===== src/rtl/screen_draw_ctrl.sv =====
// Full-frame pixel scan sequencer: walks (x,y) over the screen, drives the ROM address,
// and emits plot-aligned x/y/black/plot one cycle behind the address (1-cycle ROM latency).
module screen_draw_ctrl #(
  parameter int XMAX   = 160,
  parameter int YMAX   = 120,
  parameter int ADDR_W = 15
) (
  input  logic              clk,
  input  logic              reset,
  input  logic              drawReq,
  input  logic              clearReq,
  input  logic [6:0]        drawSel,
  output logic [ADDR_W-1:0] address,
  output logic [6:0]        memorySel,
  output logic              black,
  output logic [7:0]        x,
  output logic [6:0]        y,
  output logic              plot,
  output logic              busy,
  output logic              done
);

  typedef enum logic [1:0] {IDLE, SCAN, FLUSH, DONE} state_t;

  localparam logic [7:0] X_LAST = 8'(XMAX - 1);
  localparam logic [6:0] Y_LAST = 7'(YMAX - 1);

  state_t      state_q, state_d;
  logic [7:0]  cx_q, cx_d;
  logic [6:0]  cy_q, cy_d;
  logic [6:0]  msel_q, msel_d;
  logic        black_q, black_d;
  logic [7:0]  x_q, x_d;
  logic [6:0]  y_q, y_d;
  logic        plot_q, plot_d;

  always_ff @(posedge clk or posedge reset) begin
    if (reset) begin
      state_q <= IDLE;
      cx_q    <= '0;
      cy_q    <= '0;
      msel_q  <= '0;
      black_q <= 1'b0;
      x_q     <= '0;
      y_q     <= '0;
      plot_q  <= 1'b0;
    end else begin
      state_q <= state_d;
      cx_q    <= cx_d;
      cy_q    <= cy_d;
      msel_q  <= msel_d;
      black_q <= black_d;
      x_q     <= x_d;
      y_q     <= y_d;
      plot_q  <= plot_d;
    end
  end

  always_comb begin
    state_d = state_q;
    cx_d    = cx_q;
    cy_d    = cy_q;
    msel_d  = msel_q;
    black_d = black_q;
    // Plot stage trails the fetch stage by one cycle to line up with ROM data.
    plot_d  = (state_q == SCAN);
    x_d     = (state_q == SCAN) ? cx_q : x_q;
    y_d     = (state_q == SCAN) ? cy_q : y_q;

    unique case (state_q)
      IDLE: begin
        cx_d = '0;
        cy_d = '0;
        if (clearReq) begin
          black_d = 1'b1;
          state_d = SCAN;
        end else if (drawReq) begin
          msel_d  = drawSel;
          black_d = 1'b0;
          state_d = SCAN;
        end
      end
      SCAN: begin
        if (cx_q == X_LAST) begin
          if (cy_q == Y_LAST) begin
            state_d = FLUSH;
          end else begin
            cx_d = '0;
            cy_d = cy_q + 7'd1;
          end
        end else begin
          cx_d = cx_q + 8'd1;
        end
      end
      FLUSH: state_d = DONE;
      DONE: begin
        // Return the counters to the origin so address reads 0 while idle.
        cx_d    = '0;
        cy_d    = '0;
        state_d = IDLE;
      end
      default: state_d = IDLE;
    endcase
  end

  if (XMAX == 160) begin : g_shift_addr
    assign address = (ADDR_W'(cy_q) << 7) + (ADDR_W'(cy_q) << 5) + ADDR_W'(cx_q);
  end else begin : g_mul_addr
    assign address = ADDR_W'(cy_q) * ADDR_W'(XMAX) + ADDR_W'(cx_q);
  end

  assign memorySel = msel_q;
  assign black     = black_q;
  assign x         = x_q;
  assign y         = y_q;
  assign plot      = plot_q;
  assign busy      = (state_q == SCAN) || (state_q == FLUSH);
  assign done      = (state_q == DONE);

endmodule

===== config.mk =====
export PLATFORM = asap7
export DESIGN_NAME = screen_draw_ctrl
export DESIGN_NICKNAME = d
export VERILOG_FILES = /design/src/rtl/screen_draw_ctrl.sv
export SDC_FILE = /design/constraint.sdc
export NUM_CORES = 1
export LEC_CHECK = 0
export CORE_MARGIN = 2
export CORE_UTILIZATION = 43
export CORNER = TC
export CTS_BUF_LIST = BUFx2_ASAP7_75t_R BUFx4_ASAP7_75t_R BUFx8_ASAP7_75t_R
export DETAILED_ROUTE_END_ITERATION = 16
export DONT_BUFFER_PORTS = 1
export PLACE_DENSITY_LB_ADDON = 0.08
export SLEW_MARGIN = 20
export SYNTH_ARGS = -nofsm -noshare
export SYNTH_HDL_FRONTEND = slang
export SYNTH_SLANG_ARGS = --single-unit

===== constraint.sdc =====
# times in ps, capacitances in fF
create_clock -name clk -period 565 [get_ports clk]
set_clock_uncertainty 15 [all_clocks]
set_input_delay 84.75 -clock clk [delete_from_list [all_inputs] [get_ports clk]]
set_output_delay 84.75 -clock clk [all_outputs]
set_load 0.5 [all_outputs]

==> results.md, run 1 <==
* Final antenna diode count at 0
* # nets final at 320
* First-pass GRT wire length at 1.19 mm
* Vias per std cell at 6.55
* Drt total wl at 757 um
* Relative slew slack at 61.3%
* Crit path launch type: register
* Ys Warns at 1
* Async set-reset flop share out of synthesis at 100%
* Ranking of synthesized cells by area: DFFASRHQNx1 42%, OA21x2 6.8%, XNOR2x2 5.6%, INVx1 5.5%, NAND2x1 4.0%
* Status: finished clean
* Share of cells above drive strength 1 at 26.8%
* Crit path max-delay family: adder cells
* Actual slew at the worst max-slew pin at 124 ps
* Vias in the first global route at 2,221
* GRT M4 Usage at 2.04%
* CP max stage cell: FAx1
* M2 Wirelength at 319 um
* Grt total ovfl at 0
* Sw Ratio at 36.3%
* Synthesized area at 37.3 sq um
* GR M2 Demand/Resource at 12.1%
* WL/cell at 2.03 um
* Worst Setup End Kind: output port
* GRT M3 Usage at 9.69%
* Cts hold-fix bufs at 0
* Seq pwr share at 48.5%
* 1st-iter DRT viols at 71
* CTS Buf Count at 5
* Dpl hpwl at 563 um
* Max-slew violation count at 0
* Overall Power at 220 uW
* Netlist cell types at 37
* Routed Antenna Nets at 0
* Max VDD drop at 1350 uV
* Reg clk slew, reported paths at 38 ps
* GR Util All Layers at 5.18%
* M4 wire length at 65 um
* Hold path start: drawSel[2]
* Die area at 177 sq um
* Hold depth at 1
* Clk pwr share at 20.1%
* Busiest grt layer: M2
* FF-to-FF path depth at 8
* Post-CTS Setup Bufs at 1
* PD cells at 5450 nW/um^2
* CTS tree: done
* Worst r2r src: state_q[0]
* Residual DRC at 0
* Post-DP Area at 39.7 sq um
* Crit share post-route at 96.9%
* CP peak stage delay at 93 ps
* Most used cell, CP: FAx1
* Synthesized area per cell at 0.136 sq um
* Max_cap viols at 0
* Clock Tree Buf Depth at 2
* Total number of vias at 2,435
* Synth Flop Type: DFFASRHQNx1
* Post-CTS Resized at 0
* Yosys top cell area share at 41.6%
* Min Tclk post-route at 548 ps
* Core area at 82.3 sq um
* Die Wd at 13.3 um
* Worst Hold Class: in -> reg
* CP Cell Sequence: FAx1, FAx1, INVx1, OA211x2, AO221x1, AO32x1, XNOR2x2
* Boundary Pins at 52
* R2r setup slk at 179 ps
* Leak pwr at 30.5 nW
* FF+latch count, synth at 41
* Gpl congestion at 0.551
* Fin. Hold Viols at 0
* Final Setup Violations at 0
* Num Clock Sinks at 41
* RR Endpoint: cy_q[6]
* Die Height at 13.3 um
* Clk root buf: BUFx2
* Port Buf Inserts at 0
* Data required time of the worst path at 465 ps
* RSZ-0062 raised after global routing: false
* Seq/Total Area, Yosys at 41.6%
* Arrival time at the worst endpoint at 448 ps
* TNS Setup at 0 ps
* Maximum net fanout on the critical path at 5
* # H-tree levels at 2
* Synthesized instance count at 274
* Initial core utilization at 45.4%
* Clock latency on the worst-skew pair at 55 ps
* Area grow syn2layout at 8.24%
* Most area-hungry cell type in the Yosys netlist: DFFASRHQNx1
* Hold Path End: memorySel[2]
* Row Count at 33
* Design Area, Final at 40.4 sq um
* Combinational group share of total power at 31.4%
* Max frequency at 1830 MHz
* 1st-pass router iterations at 3
* Setup CP Type: reg -> out
* Pint at 140 uW
* Buf+Inv Stages, Crit Path at 1
* M3 Wirelength at 339 um
* P_sw at 79.9 uW
* Pin count of the biggest net entering global routing at 42
worst max-delay path by stage:
stage | to | cells past startpoint | start
2_1_floorplan | address[12] | 7 | cx_q[7]
3_3_place_gp | address[12] | 7 | cx_q[7]
3_5_place_dp | address[12] | 7 | cx_q[7]
4_1_cts | address[12] | 7 | cx_q[7]
5_1_grt | address[12] | 7 | cx_q[7]
6_report | address[12] | 7 | cx_q[7]
final cells by class:
cell class | instances | area (sq um)
fill | 466 | 41.9
multi-input combinational | 159 | 17.6
sequential | 41 | 15.5
inverter | 50 | 2.23
tap | 66 | 1.92
tie | 41 | 1.79
timing repair buffer | 8 | 0.700
clock buffer | 6 | 0.539
clock inverter | 1 | 0.0875
cells in the mapped netlist (all sizes together), types with 4 or more instances:
master and instances:
BUF 23, AND3 12, OR2 8, NOR3 5, AO21 8, OAI21 5
NAND2 17, NOR2 9, INV 50, OR4 4, DFFASRHQN 41, OA211 5
XNOR2 15, OA21 25, AND2 5, OR3 17, AO221 4
cell families after synthesis:
kind of cell	count (synthesis)	share of synthesized area (%)
compound gates	55	16.2
xor+xnor	18	7.81
fa+ha+maj	4	1.99
buf+inv	73	11.1
flops	41	41.6
other cells	1	0.117
simple gates	82	21.1
power groups by stage:
| stage | registers (mW) | clock network [mW] | logic [mW] |
|---|---|---|---|
| finish | 0.107 | 0.0442 | 0.0692 |
| global route | 0.108 | 0.0479 | 0.0747 |
| CTS | 0.107 | 0.0451 | 0.0707 |
| global placement | 0.110 | 0 | 0.0700 |
| floorplan | 0.103 | 0 | 0.0745 |
| detailed placement | 0.110 | 0 | 0.0701 |
registers in the layout (all words and copies together) (netlist names):
name,count
black,1
cx_q,8
cy_q,7
memorySel,7
plot,1
state_q,2
x,8
y,7
metrics by stage:
stage / instances / hold WS, ps / utilization [%] / worst slack [ps]
after detailed placement: 364 / 44.1 / 48.3 / 40.1
after floorplan: 314 / 41.2 / - / 108
after global placement: 364 / 43.3 / 48.3 / 46.6
after CTS: 372 / 12.0 / 49.1 / 18.8
after global routing: 372 / 8.04 / 49.1 / 3.19
final: 372 / 12.8 / 49.1 / 17.2
metal layers:
layer	share of wire [%]	vias to the layer above
M7	0	-
M4	8.6	36
M2	42	1382
M1	-	893
M3	45	124
M6	0	0
M5	4.1	0
cells in the final DEF (no fill, tap or decap), types with 2 or more instances in the layout:
cell type	synthesis	routed
AND2x2	5	5
OA211x2	5	5
AND3x1	11	11
AO21x1	8	8
NOR3x1	4	4
AO221x1	3	3
INVx2	3	3
XOR2x2	3	3
FAx1	3	3
AO32x1	3	3
NAND2x1	17	17
OR2x2	8	8
NOR2x1	9	9
BUFx2	16	5
BUFx3	4	8
OR3x1	17	17
OR4x1	4	4
DFFASRHQNx1	41	41
OR5x1	2	2
TIEHIx1	1	41
AOI21x1	2	2
XNOR2x1	2	2
AND5x1	2	2
OAI21x1	5	5
INVx1	47	47
XNOR2x2	13	13
OA21x2	25	25
No activity file was read; power rests on OpenSTA's default activity.
==> inputs of run 2 (changes only) <==
Settings changed: ABC_AREA set to 1.
==> run 2 against run 1 <==
Effect of this change:
- synthesized cell count up 9.9%
- register-to-register slack better by 23 ps
- setup slack better by 60 ps
- via count fell by 0.41%
- combinational power fell by 14%
- clock power up 4.5%
- routed wire length down 5.8%
- area after synthesis is 8.4% higher
- sequential power about the same
==> results.md, run 2 <==
* Max VDD drop at 1480 uV (was 1350 uV)
* Worst Setup End Kind: output port (unchanged)
* CTS tree: done (unchanged)
* Maximum net fanout on the critical path at 8 (was 5)
* Min Tclk post-route at 488 ps (was 548 ps)
* Clock Tree Buf Depth at 2 (unchanged)
* Die Wd at 13.7 um (was 13.3 um)
* Register Area at 15.5 sq um (unchanged)
* CP max stage cell: DFFASRHQNx1 (was FAx1)
* Most common cell after layout, fill and taps aside: INVx1 (unchanged)
* Gpl congestion at 0.554 (was 0.551)
* Synthesized area per cell at 0.134 sq um (was 0.136 sq um)
* Ranking of synthesized cells by area: DFFASRHQNx1 38%, XOR2x2 7.9%, NOR2x1 6.7%, NAND2x1 6.1%, OAI21x1 5.8% (was DFFASRHQNx1 42%, OA21x2 6.8%, XNOR2x2 5.6%, INVx1 5.5%, NAND2x1 4.0%)
* Num Clock Sinks at 41 (unchanged)
* 1st-pass router iterations at 2 (was 3)
* # H-tree levels at 2 (unchanged)
* Most common cell in the netlist: INVx1 (unchanged)
* Synthesized area at 40.5 sq um (was 37.3 sq um)
* Leak pwr at 32.0 nW (was 30.5 nW)
* Dpl hpwl at 568 um (was 563 um)
* Initial core utilization at 44.6% (was 45.4%)
* WL/cell at 1.77 um (was 2.03 um)
* Routed Antenna Nets at 0 (unchanged)
* Setup CP Type: reg -> out (unchanged)
* Vias in the first global route at 2,206 (was 2,221)
* Seq/Total Area, Yosys at 38.4% (was 41.6%)
* Clock latency on the worst-skew pair at 56 ps (was 55 ps)
* Die Height at 13.7 um (was 13.3 um)
* Share of cells above drive strength 1 at 22.3% (was 26.8%)
* Crit path launch type: register (unchanged)
* Hold depth at 1 (unchanged)
* First-pass GRT wire length at 1.16 mm (was 1.19 mm)
* Vias per std cell at 6.03 (was 6.55)
* Grt total ovfl at 0 (unchanged)
* Status: finished clean (unchanged)
* Most frequent cells in the layout: 45 x INVx1, 41 x DFFASRHQNx1, 41 x TIEHIx1 (was 47 x INVx1, 41 x DFFASRHQNx1, 41 x TIEHIx1)
* Multi-input combinational cell area at 20.1 sq um (was 17.6 sq um)
* Buf+Inv Stages, Crit Path at 1 (unchanged)
* FILL cells at 533 (was 466)
* Pin count of the biggest net entering global routing at 29 (was 42)
* Yosys top cell area share at 38.4% (was 41.6%)
* Post-CTS Resized at 0 (unchanged)
* CP Cell Sequence: FAx1, BUFx3, FAx1, NOR2x1, AOI21x1, NOR2x1, XOR2x2 (was FAx1, FAx1, INVx1, OA211x2, AO221x1, AO32x1, XNOR2x2)
* Final Setup Violations at 0 (unchanged)
* FF-to-FF path depth at 6 (was 8)
* Commonest cells post-synth: 45 x INVx1, 41 x DFFASRHQNx1, 31 x NOR2x1 (was 47 x INVx1, 41 x DFFASRHQNx1, 25 x OA21x2)
* WP depth at 7 (unchanged)
* Ys Warns at 1 (unchanged)
* Fin. Hold Viols at 0 (unchanged)
* Data required time of the worst path at 465 ps (about the same)
* Async set-reset flop share out of synthesis at 100% (unchanged)
* Crit share post-route at 86.3% (was 96.9%)
* 1st-iter DRT viols at 72 (was 71)
* Die area at 188 sq um (was 177 sq um)
* Max-slew violation count at 0 (unchanged)
* CP peak stage delay at 98 ps (was 93 ps)
* TNS Setup at 0 ps (unchanged)
* Synthesized instance count at 301 (was 274)
* # nets final at 345 (was 320)
* Actual slew at the worst max-slew pin at 131 ps (was 124 ps)
* Clk root buf: BUFx2 (unchanged)
* Final antenna diode count at 0 (unchanged)
* Boundary Pins at 52 (unchanged)
* Drt total wl at 713 um (was 757 um)
* Fin util at 47.6% (was 49.1%)
* Arrival time at the worst endpoint at 388 ps (was 448 ps)
* Residual DRC at 0 (unchanged)
* Row Count at 35 (was 33)
* Netlist cell types at 31 (was 37)
* Port Buf Inserts at 0 (unchanged)
* CTS Buf Count at 5 (unchanged)
* Most area-hungry cell type in the Yosys netlist: DFFASRHQNx1 (unchanged)
* Cts hold-fix bufs at 0 (unchanged)
* GR Util All Layers at 4.63% (was 5.18%)
* Crit path max-delay family: adder cells (unchanged)
* PD cells at 4890 nW/um^2 (was 5450 nW/um^2)
* Worst hold slack at 9.91 ps (was 12.8 ps)
* Total number of vias at 2,425 (was 2,435)
* Reg clk slew, reported paths at 43 ps (was 38 ps)
* Worst Hold Class: in -> reg (unchanged)
* Core area at 90.8 sq um (was 82.3 sq um)
* Max_cap viols at 0 (unchanged)
* FF+latch count, synth at 41 (unchanged)
* RSZ-0062 raised after global routing: false (unchanged)
* Synth Flop Type: DFFASRHQNx1 (unchanged)
* Relative slew slack at 59.1% (was 61.3%)
* Area grow syn2layout at 6.77% (was 8.24%)
* Max frequency at 2050 MHz (was 1830 MHz)
[run 2: through the flow]
step	cell area, sq um	cells	worst slack [ps]	total power, mW
floorplan	42.2	341	131	0.168
global placement	42.3	392	91.8	0.167
detailed placement	42.3	392	85.9	0.168
CTS	43.0	400	16.8	0.213
global route	43.2	402	53.6	0.221
finish	43.2	402	77.3	0.211
[run 2: layer usage]
layer | up-vias | wire (um) | part of all wire [%] | track usage (%)
M1 | 929 | - | - | -
M2 | 1359 | 284 | 40 | 9.97
M3 | 101 | 336 | 47 | 9.00
M4 | 36 | 64 | 9.0 | 2.25
M5 | 0 | 27 | 3.8 | 1.41
M6 | 0 | 0 | 0 | 0
M7 | - | 0 | 0 | 0
[run 2: final cells by class]
type | count | area share (%)
clock inverter | 2 | 0.371
timing repair buffer | 5 | 1.01
inverter | 53 | 5.90
tap | 70 | 4.72
multi-input combinational | 184 | 46.6
clock buffer | 6 | 1.25
tie | 41 | 4.15
sequential | 41 | 36.0
[run 2: path summary, 6_finish.rpt]
kind                             from            to  slack, ps
min reg2reg                      y[0]          y[0]         41
min                        drawSel[6]  memorySel[6]         10
max                           cy_q[2]   address[12]         77
min in group asynchronous       reset  memorySel[4]         15
max reg2reg                   cy_q[1]       cx_q[7]        202
max in group asynchronous       reset          y[5]        415
[run 2: report_power, final]
part | switching [mW] | internal (mW) | leakage [nW]
Combinational | 0.0286 | 0.0311 | 24.5
Clock | 0.0297 | 0.0166 | 0.759
Sequential | 0.0194 | 0.0859 | 6.80
[run 2: what timing repair did]
item / CTS / global route
endpoints found under the hold margin: 0 / 0
setup buffers: 0 / 2
endpoints found under the setup margin: 0 / 1
[run 2: worst reg2reg max path, delay by kind of cell, from the launching register on]
family	cells	stage delay, ps
AND/OR/NAND/NOR	4	139
flip-flops	1	105
AO/OA/AOI/OAI	2	85
[run 2: kinds of logic (layout without fill, tap and decap cells)]
kind of cell               Yosys count  after routing  synth area share (%)
AOI/OAI and AO/OA                   71             71                  18.6
xor gates and xnor gates            25             25                  9.91
adders and majority gates            4              4                  1.84
buffers and inverters               75             66                  11.7
DFF                                 41             41                  38.4
other                                1             41                 0.108
and+or+nand+nor                     84             84                  19.5
==> inputs of run 3 (changes only) <==
Settings changed: CTS_BUF_LIST BUFx2_ASAP7_75t_R BUFx4_ASAP7_75t_R BUFx8_ASAP7_75t_R to BUFx4_ASAP7_75t_R, SLEW_MARGIN 20 to not set.
==> run 3 against run 2 <==
Effect of this change:
- final cell count is 0.50% lower
- first-iteration DRC count down 2.8%
- global-route usage is essentially flat
- clock-buffer cell count down 1
- sequential power barely moved
- largest power group unchanged
==> results.md, run 3 (same netlist as run 2, synthesis figures left out) <==
* Max frequency at 1860 MHz (was 2050 MHz)
* CP Cell Sequence: FAx1, FAx1, NOR2x1, AOI21x1, NOR2x1, XOR2x2 (was FAx1, BUFx3, FAx1, NOR2x1, AOI21x1, NOR2x1, XOR2x2)
* Final Setup Violations at 0 (unchanged)
* Relative slew slack at 56.2% (was 59.1%)
* RSZ-0062 raised after global routing: false (unchanged)
* GR M2 Demand/Resource at 9.97% (unchanged)
* Share of cells above drive strength 1 at 21.8% (was 22.3%)
* First-pass GRT wire length at 1.16 mm (unchanged)
* PD cells at 4930 nW/um^2 (was 4890 nW/um^2)
* Clock Tree Buf Depth at 2 (unchanged)
* Most common cell after layout, fill and taps aside: INVx1 (unchanged)
* FF-to-FF path depth at 6 (unchanged)
* WL/cell at 1.78 um (was 1.77 um)
* Data required time of the worst path at 465 ps (about the same)
* RR Endpoint: cx_q[7] (unchanged)
* Boundary Pins at 52 (unchanged)
* Dpl hpwl at 568 um (unchanged)
* Clk root buf: BUFx4 (was BUFx2)
* Max_cap viols at 0 (unchanged)
* Hold Path End: memorySel[6] (unchanged)
* # H-tree levels at 2 (unchanged)
* GRT M3 Usage at 9.00% (unchanged)
* Vias per std cell at 6.02 (was 6.03)
* Final antenna diode count at 0 (unchanged)
* Cts hold-fix bufs at 0 (unchanged)
* Most frequent cells in the layout: 45 x INVx1, 41 x DFFASRHQNx1, 41 x TIEHIx1 (unchanged)
* Drt total wl at 710 um (was 713 um)
* Setup CP Type: reg -> out (unchanged)
* Worst r2r src: cy_q[1] (unchanged)
* Status: finished clean (unchanged)
* Port Buf Inserts at 0 (unchanged)
* Row Count at 35 (unchanged)
* Max VDD drop at 1610 uV (was 1480 uV)
* Clock latency on the worst-skew pair at 57 ps (was 56 ps)
* Busiest grt layer: M2 (unchanged)
* CP peak stage delay at 130 ps (was 98 ps)
* GRT M4 Usage at 2.25% (unchanged)
* Gpl congestion at 0.554 (unchanged)
* Hold depth at 1 (unchanged)
* Fin. Hold Viols at 0 (unchanged)
* Actual slew at the worst max-slew pin at 140 ps (was 131 ps)
* Area grow syn2layout at 6.41% (was 6.77%)
* R2r setup slk at 206 ps (was 202 ps)
* Routed Antenna Nets at 0 (unchanged)
* Die area at 188 sq um (unchanged)
* 1st-iter DRT viols at 70 (was 72)
* CTS Buf Count at 5 (unchanged)
* Arrival time at the worst endpoint at 439 ps (was 388 ps)
* Maximum net fanout on the critical path at 8 (unchanged)
* 1st-pass router iterations at 2 (unchanged)
* Min Tclk post-route at 539 ps (was 488 ps)
* Vias in the first global route at 2,206 (unchanged)
* Worst Setup End Kind: output port (unchanged)
* Total number of vias at 2,406 (was 2,425)
* # nets final at 343 (was 345)
* Crit path launch type: register (unchanged)
* Post-CTS Resized at 0 (unchanged)
* Initial core utilization at 44.6% (unchanged)
* Fin util at 47.4% (was 47.6%)
* Worst Hold Class: in -> reg (unchanged)
* Die Wd at 13.7 um (unchanged)
* Hold path start: drawSel[6] (unchanged)
* CTS tree: done (unchanged)
* Core area at 90.8 sq um (unchanged)
* Residual DRC at 0 (unchanged)
* TNS Setup at 0 ps (unchanged)
* GR Util All Layers at 4.64% (was 4.63%)
* Crit share post-route at 95.4% (was 86.3%)
* Reg clk slew, reported paths at 27 ps (was 43 ps)
* CP max stage cell: FAx1 (was DFFASRHQNx1)
* Grt total ovfl at 0 (unchanged)
* Num Clock Sinks at 41 (unchanged)
* Max-slew violation count at 0 (unchanged)
* Leak pwr at 31.7 nW (was 32.0 nW)
* Pin count of the biggest net entering global routing at 29 (unchanged)
* Die Height at 13.7 um (unchanged)
[run 3: cell types whose count changed in the layout (fill, tap and decap cells not counted), sizes merged]
cell	previous run	this run
BUF	11	8
INV	55	56
[run 3: report_power, final]
group          switching (mW)  internal (mW)
clock network          0.0297         0.0181
registers              0.0194         0.0863
logic                  0.0284         0.0303
[run 3: final cells by class]
type,instances,area [sq um]
repair buffers,3,0.262
clock buffers,5,0.510
fillers,529,47.8
tie cells,41,1.79
well taps,70,2.04
clock inverters,3,0.219
inverters,53,2.55
flip-flops and latches,41,15.5
multi-input cells,184,20.1
[run 3: what timing repair did]
item	4_1_cts	5_1_grt
setup buffers	0	0
setup endpoints to repair	0	1
endpoints found under the hold margin	0	0
[run 3: how the worst max path moves through the flow]
stage	cells after the start	from	slack (ps)	end
detailed placement	6	cy_q[0]	86	address[12]
global placement	6	cy_q[0]	92	address[12]
floorplan	6	cx_q[7]	131	address[12]
global route	6	cy_q[2]	2	address[12]
finish	6	cy_q[2]	26	address[12]
CTS	6	cy_q[0]	19	address[12]
[run 3: layer usage]
metal | up-vias | wire length, um
M1 | 925 | -
M2 | 1342 | 281
M3 | 104 | 336
M4 | 35 | 64
M5 | 0 | 28
M6 | 0 | 0
M7 | - | 0
[run 3: metrics by stage]
| stage | area, sq um | instances | hold WS [ps] | power [mW] | setup WS, ps |
|---|---|---|---|---|---|
| global placement | 42.3 | 392 | 43.7 | 0.167 | 91.8 |
| detailed placement | 42.3 | 392 | 43.8 | 0.168 | 85.9 |
| finish | 43.1 | 400 | 14.0 | 0.212 | 26.2 |
| CTS | 43.1 | 400 | 13.3 | 0.215 | 19.3 |
| global route | 43.1 | 400 | 10.2 | 0.222 | 1.95 |
| floorplan | 42.2 | 341 | 41.3 | 0.168 | 131 |
[run 3: worst max-delay path, delay by kind of cell, from the launching register on]
| family | cells | cell delay, ps |
|---|---|---|
| adder cells (fa/ha/maj) | 2 | 194 |
| XOR/XNOR | 1 | 33 |
| AND/OR/NAND/NOR | 2 | 44 |
| flip-flops | 1 | 93 |
| AO/OA/AOI/OAI | 1 | 18 |
